==> src/rtl/multicycle_control.sv <==
`default_nettype none
// ============================================================================
//  Module   : multicycle_control
//  Purpose  : Multi-cycle MIPS main controller. Sequences a shared ALU, a
//             unified instruction/data memory port, the IR, the PC and the
//             register file through fetch/decode/execute/memory/writeback.
//             It also handles the memory ready handshake with a stall timeout.
//  Revision : 1.0 - initial release
// ----------------------------------------------------------------------------
//  Parameters
//    TIMEOUT_CYCLES : mem_ready-low cycles tolerated in a memory state
//                     (0 = never abort)
//    CNT_W          : wait counter width, 2**CNT_W > TIMEOUT_CYCLES
//  Ports
//    clk, rst       : clock (rising edge), asynchronous active-high reset
//    instruction    : opcode IR[31:26], sampled only in DECODE
//    mem_ready      : memory completes the current access this cycle
//    PCWrite .. PCSource : datapath enables and mux selects
//    state          : current state encoding (debug)
//    instr_done     : final cycle of an instruction
//    illegal_op     : one-cycle pulse after an unsupported opcode
//    mem_timeout    : one-cycle pulse after a stall abort
//  Build option
//    ADDI_EN        : when defined, opcode 001000 (addi) is supported;
//                     otherwise it is treated as illegal
// ============================================================================
module multicycle_control #(
    parameter int TIMEOUT_CYCLES = 15,
    parameter int CNT_W          = 4
) (
    input  logic       clk,
    input  logic       rst,
    input  logic [5:0] instruction,
    input  logic       mem_ready,
    output logic       PCWrite,
    output logic       PCWriteCond,
    output logic       IorD,
    output logic       MemRead,
    output logic       MemWrite,
    output logic       IRWrite,
    output logic       MemToReg,
    output logic       RegDst,
    output logic       RegWrite,
    output logic       ALUSrcA,
    output logic [1:0] ALUSrcB,
    output logic [1:0] ALUOp,
    output logic [1:0] PCSource,
    output logic [3:0] state,
    output logic       instr_done,
    output logic       illegal_op,
    output logic       mem_timeout
);

    typedef enum logic [3:0] {
        S_FETCH     = 4'd0,
        S_DECODE    = 4'd1,
        S_MEM_ADDR  = 4'd2,
        S_MEM_READ  = 4'd3,
        S_MEM_WB    = 4'd4,
        S_MEM_WRITE = 4'd5,
        S_EXECUTE   = 4'd6,
        S_R_WB      = 4'd7,
        S_BRANCH    = 4'd8,
        S_JUMP      = 4'd9
`ifdef ADDI_EN
        ,
        S_ADDI_EX   = 4'd10,
        S_ADDI_WB   = 4'd11
`endif
    } state_t;

    localparam logic [5:0] c_OP_RTYPE = 6'b000000;
    localparam logic [5:0] c_OP_LW    = 6'b100011;
    localparam logic [5:0] c_OP_SW    = 6'b101011;
    localparam logic [5:0] c_OP_BEQ   = 6'b000100;
    localparam logic [5:0] c_OP_J     = 6'b000010;
`ifdef ADDI_EN
    localparam logic [5:0] c_OP_ADDI  = 6'b001000;
`endif
    localparam logic [CNT_W-1:0] c_CNT_LAST = CNT_W'(TIMEOUT_CYCLES - 1);
    localparam logic [CNT_W-1:0] c_CNT_MAX  = {CNT_W{1'b1}};

    state_t             state_q, state_d;
    logic [CNT_W-1:0]   cnt_q, cnt_d;
    logic [5:0]         opcode_q, opcode_d;
    logic               illegal_q, illegal_d;
    logic               timeout_q, timeout_d;
    logic               w_wait_state;
    logic               w_expire;

    // ------------------------------------------------------------------
    // State and status registers
    // ------------------------------------------------------------------
    always_ff @(posedge clk or posedge rst) begin
        if (rst) begin
            state_q   <= S_FETCH;
            cnt_q     <= '0;
            opcode_q  <= '0;
            illegal_q <= 1'b0;
            timeout_q <= 1'b0;
        end else begin
            state_q   <= state_d;
            cnt_q     <= cnt_d;
            opcode_q  <= opcode_d;
            illegal_q <= illegal_d;
            timeout_q <= timeout_d;
        end
    end

    // States that wait on the memory handshake
    assign w_wait_state = (state_q == S_FETCH) || (state_q == S_MEM_READ) ||
                          (state_q == S_MEM_WRITE);

    // Abort fires on the last tolerated low cycle; a same-cycle mem_ready wins
    // because the term requires mem_ready low.
    assign w_expire = (TIMEOUT_CYCLES != 0) && w_wait_state && !mem_ready &&
                      (cnt_q == c_CNT_LAST);

    // ------------------------------------------------------------------
    // Next-state logic
    // ------------------------------------------------------------------
    always_comb begin
        state_d   = state_q;
        cnt_d     = '0;
        opcode_d  = opcode_q;
        illegal_d = 1'b0;
        timeout_d = 1'b0;

        // Counter saturates so a disabled timeout never wraps back to zero
        if (w_wait_state && !mem_ready && !w_expire && (cnt_q != c_CNT_MAX)) begin
            cnt_d = cnt_q + 1'b1;
        end else if (w_wait_state && !mem_ready && !w_expire) begin
            cnt_d = cnt_q;
        end

        case (state_q)
            S_FETCH: begin
                if (mem_ready) state_d = S_DECODE;
            end
            S_DECODE: begin
                opcode_d = instruction;
                case (instruction)
                    c_OP_RTYPE:        state_d = S_EXECUTE;
                    c_OP_LW, c_OP_SW:  state_d = S_MEM_ADDR;
                    c_OP_BEQ:          state_d = S_BRANCH;
                    c_OP_J:            state_d = S_JUMP;
`ifdef ADDI_EN
                    c_OP_ADDI:         state_d = S_ADDI_EX;
`endif
                    default: begin
                        state_d   = S_FETCH;
                        illegal_d = 1'b1;
                    end
                endcase
            end
            // lw/sw choice uses the opcode captured in DECODE, not the live input
            S_MEM_ADDR:  state_d = (opcode_q == c_OP_LW) ? S_MEM_READ : S_MEM_WRITE;
            S_MEM_READ:  if (mem_ready) state_d = S_MEM_WB;
            S_MEM_WRITE: if (mem_ready) state_d = S_FETCH;
            S_EXECUTE:   state_d = S_R_WB;
`ifdef ADDI_EN
            S_ADDI_EX:   state_d = S_ADDI_WB;
`endif
            default:     state_d = S_FETCH;
        endcase

        if (w_expire) begin
            state_d   = S_FETCH;
            timeout_d = 1'b1;
        end
    end

    // ------------------------------------------------------------------
    // Output decode (Moore, except FETCH/MEM_WRITE handshake terms)
    // ------------------------------------------------------------------
    always_comb begin
        PCWrite     = 1'b0;
        PCWriteCond = 1'b0;
        IorD        = 1'b0;
        MemRead     = 1'b0;
        MemWrite    = 1'b0;
        IRWrite     = 1'b0;
        MemToReg    = 1'b0;
        RegDst      = 1'b0;
        RegWrite    = 1'b0;
        ALUSrcA     = 1'b0;
        ALUSrcB     = 2'b00;
        ALUOp       = 2'b00;
        PCSource    = 2'b00;
        instr_done  = 1'b0;

        if (!rst) begin
            case (state_q)
                S_FETCH: begin
                    MemRead = 1'b1;
                    ALUSrcB = 2'b01;
                    IRWrite = mem_ready;
                    PCWrite = mem_ready;
                end
                S_DECODE:   ALUSrcB = 2'b11;
                S_MEM_ADDR: begin
                    ALUSrcA = 1'b1;
                    ALUSrcB = 2'b10;
                end
                S_MEM_READ: begin
                    MemRead = 1'b1;
                    IorD    = 1'b1;
                end
                S_MEM_WB: begin
                    RegWrite   = 1'b1;
                    MemToReg   = 1'b1;
                    instr_done = 1'b1;
                end
                S_MEM_WRITE: begin
                    MemWrite   = 1'b1;
                    IorD       = 1'b1;
                    instr_done = mem_ready;
                end
                S_EXECUTE: begin
                    ALUSrcA = 1'b1;
                    ALUOp   = 2'b10;
                end
                S_R_WB: begin
                    RegDst     = 1'b1;
                    RegWrite   = 1'b1;
                    instr_done = 1'b1;
                end
                S_BRANCH: begin
                    ALUSrcA     = 1'b1;
                    ALUOp       = 2'b01;
                    PCWriteCond = 1'b1;
                    PCSource    = 2'b01;
                    instr_done  = 1'b1;
                end
                S_JUMP: begin
                    PCWrite    = 1'b1;
                    PCSource   = 2'b10;
                    instr_done = 1'b1;
                end
`ifdef ADDI_EN
                S_ADDI_EX: begin
                    ALUSrcA = 1'b1;
                    ALUSrcB = 2'b10;
                end
                S_ADDI_WB: begin
                    RegWrite   = 1'b1;
                    instr_done = 1'b1;
                end
`endif
                default: ;
            endcase
        end
    end

    assign state       = rst ? 4'd0 : state_q;
    assign illegal_op  = illegal_q & ~rst;
    assign mem_timeout = timeout_q & ~rst;

endmodule
`default_nettype wire

==> config.mk <==
export PLATFORM = asap7
export DESIGN_NAME = multicycle_control
export DESIGN_NICKNAME = d
export VERILOG_FILES = /design/src/rtl/multicycle_control.sv
export SDC_FILE = /design/constraint.sdc
export NUM_CORES = 1
export LEC_CHECK = 0
export BUFFER_PORTS_ARGS = -buffer_cell BUFx2_ASAP7_75t_R
export CAP_MARGIN = 40
export CORE_ASPECT_RATIO = 1.2
export CORE_MARGIN = 1
export CORE_UTILIZATION = 35
export CORNER = TC
export CTS_CLUSTER_DIAMETER = 30
export DETAILED_ROUTE_END_ITERATION = 10
export PLACE_DENSITY_LB_ADDON = 0.3
export SLEW_MARGIN = 0
export SYNTH_ARGS = -nofsm -noshare
export SYNTH_HDL_FRONTEND = slang
export SYNTH_SLANG_ARGS = --single-unit
==> constraint.sdc <==
# times in ps, capacitances in fF
create_clock -name clk -period 310 [get_ports clk]
set_clock_uncertainty 20 [all_clocks]
set_input_delay 0 -clock clk [delete_from_list [all_inputs] [get_ports clk]]
set_output_delay 0 -clock clk [all_outputs]
set_load 2 [all_outputs]
==> flow_summary.yaml <==
drt:
  vias: 1350
  ant_nets: 0
  dr.pass1.iters: 3
  post_drt_wl_per_cell_um: 1.37
  wl_um: 343
  drtIter0Drc: 43
  drc_errors: 0
  avgViaCountPerCell: 5.40
floorplanning:
  initial_core_util_pct: 36.4
  dieArea_um2: 79.2
  pin_count: 32
  die_w_um: 8.29
  rows: 27
  core_um2: 45.7
  die_y_um: 9.55
final_layout:
  mostFrequentLayoutCells: "BUFx2, DFFASRHQNx1, TIEHIx1"
  final_nets: 207
  drive_gt1_share_pct: 49.5
  layout_commonest_cell: "BUFx2"
  diodes: 0
  fill_cells: 275
  finalCoreUtilization_pct: 49.2
  area_growth_syn_to_layout_pct: 35.1
sta:
  slew_violations: 0
  setup_tns_ps: 0
  fin_crit_ps: 301
  whs_ps: -1.58
  finalSetupViolations: 0
  min_period_over_period_pct: 97.1
  hold_viol_final: 8
  slew_headroom_pct: 71.5
  rsz0062_at_grt: "false"
  worst_pin_slew_ps: 91.3
  max_freq_ghz: 3.32
pwr:
  p_per_area_mw_per_mm2: 12700
  p_leak_nw: 17.9
  ir_worst_vdd_mv: 2.79
  p_comb_share_pct: 55.0
  pwr-share-clk_pct: 9.9
  switching_power_mw: 0.112
  p_sw_share_pct: 39.4
  cellInternalPower_mw: 0.172
  p_total_mw: 0.284
  p_seq_share_pct: 35.1
clock_tree:
  clock_latency_ps: 43
  post_cts_resized: 0
  cts_buffers: 3
  h-tree-depth: 1
  cts_tree: "built"
  cts_sinks: 16
  path_clk_slew_ps: 28
  cts_root_buf: "BUFx2"
  cts_buffer_depth: 2
min_path:
  hold_class: "in2async"
logic_synthesis:
  yosysTopAreaCellShare_pct: 36.5
  yosys_warnings: 1
  yosysSeqAreaShare_pct: 36.5
  synth_area_leaders: "DFFASRHQNx1, NOR2x1, OA21x2"
  synth_area_um2: 16.6
  yosys.cell_types.count: 29
  synth_area_leader_cell: "DFFASRHQNx1"
  syn_area_per_cell_um2: 0.129
  synthCells: 129
  synth_ff_type: "DFFASRHQNx1"
  ys_ff_latch: 16
  synthArstFlopShare_pct: 100
grt:
  grt_pass1_wl_um: 577
  grt_use_total_pct: 5.63
  grt_overflow: 0
  grt_max_degree: 20
  grt_pass1_vias: 1331
critical_path:
  critPathLaunchType: "flip-flop"
  worst_ep_required_time_ps: 290
  cp.arrival_ps: 281
  r2r_setup_slack_ps: 23
  crit_path_max_fanout: 8
  crit_type: "reg2out"
  endpoint_kind: "output pin"
placed_design:
  gp_congestion: 0.492
  port_buffers: 31
  dp_hpwl_um: 271
run_status:
  status: "finished with violations"
  failed_checks: "hold timing"
flow_run:
  max_cap_viol_count: 0
flip-flops by register name (all words and copies together), names as in the netlist:
name / count
opcode_q: 6
illegal_q: 1
state_q: 4
timeout_q: 1
cnt_q: 4
kinds of logic (layout without fill, tap and decap cells):
kind of cell / count (synthesis) / count (layout) / share of synthesized area [%]
AO/OA/AOI/OAI: 23 / 23 / 14.6
XOR/XNOR: 5 / 5 / 4.91
buffers and inverters: 21 / 73 / 9.39
flip-flops: 16 / 16 / 36.5
other: 1 / 16 / 0.263
AND/OR/NAND/NOR: 63 / 63 / 34.4
cells in the mapped netlist, types with 2 or more instances:
cell type,n
NOR2x1,15
BUFx2,3
AO21x2,2
DFFASRHQNx1,16
AND4x1,7
AO32x1,3
INVx1,10
XNOR2x2,3
OR2x2,4
OA21x2,11
BUFx6f,4
AO21x1,3
NAND2x1,8
AND2x2,9
AND3x1,9
OR3x1,8
INVx2,2
worst paths after layout:
| check | end | cells past startpoint | from |
|---|---|---|---|
| worst min-delay path | illegal_q | 4 | rst |
| worst max register to register | opcode_q[2] | 6 | state_q[3] |
| worst min register to register | opcode_q[1] | 2 | opcode_q[1] |
| min in group clk | opcode_q[1] | 4 | instruction[1] |
| worst max-delay path | instr_done | 5 | state_q[0] |
| max in group asynchronous | cnt_q[0] | 4 | rst |
power by group through the flow:
stage	Combinational, mW	Clock [mW]	Sequential (mW)
after floorplan	0.125	0	0.0969
after global placement	0.135	0	0.102
after detailed placement	0.138	0	0.102
after CTS	0.153	0.0285	0.101
after global routing	0.164	0.0304	0.101
final	0.156	0.0282	0.0996
metrics by stage:
stage / cell area [um^2] / std cells / hold slack, ps / setup slack, ps
floorplan: 17.3 / 144 / -9.33 / 57.5
global placement: 20.5 / 225 / 8.71 / 41.8
detailed placement: 20.5 / 225 / 8.79 / 36.6
CTS: 22.2 / 248 / 0.502 / 4.81
global route: 22.5 / 250 / 1.02 / 2.07
finish: 22.5 / 250 / -1.58 / 9.08
cell type report:
type	count	area, um^2	share of cell area, %
Sequential cell	16	6.07	27.0
Timing Repair Buffer	58	4.39	19.5
Tie cell	16	0.700	3.12
Multi-Input combinational cell	91	8.95	39.9
Tap cell	54	1.57	7.01
Inverter	12	0.554	2.47
Clock buffer	3	0.219	0.974
worst max-delay path, stage by stage (launching register included):
cell and delay [ps]:
DFFASRHQNx1 90, BUFx3 39, OR3x1 28, OA211x2 36
OA21x2 24, BUFx2 21
what timing repair did:
item,4_1_cts,5_1_grt
setup buffers,0,2
hold endpoints to repair,26,0
hold buffers,20,0
endpoints found under the setup margin,0,1
metal layers:
metal / GRT usage, % / part of all wire (%) / vias to the layer above / wire length (um)
M1: - / - / 549 / -
M2: 11.3 / 37 / 733 / 128
M4: 1.44 / 9.3 / 7 / 32
M7: 0 / 0 / - / 0
M6: 0 / 0 / 0 / 0
M5: 1.89 / 1.7 / 0 / 6
M3: 12.5 / 51 / 61 / 176
No activity file was read; power rests on OpenSTA's default activity.
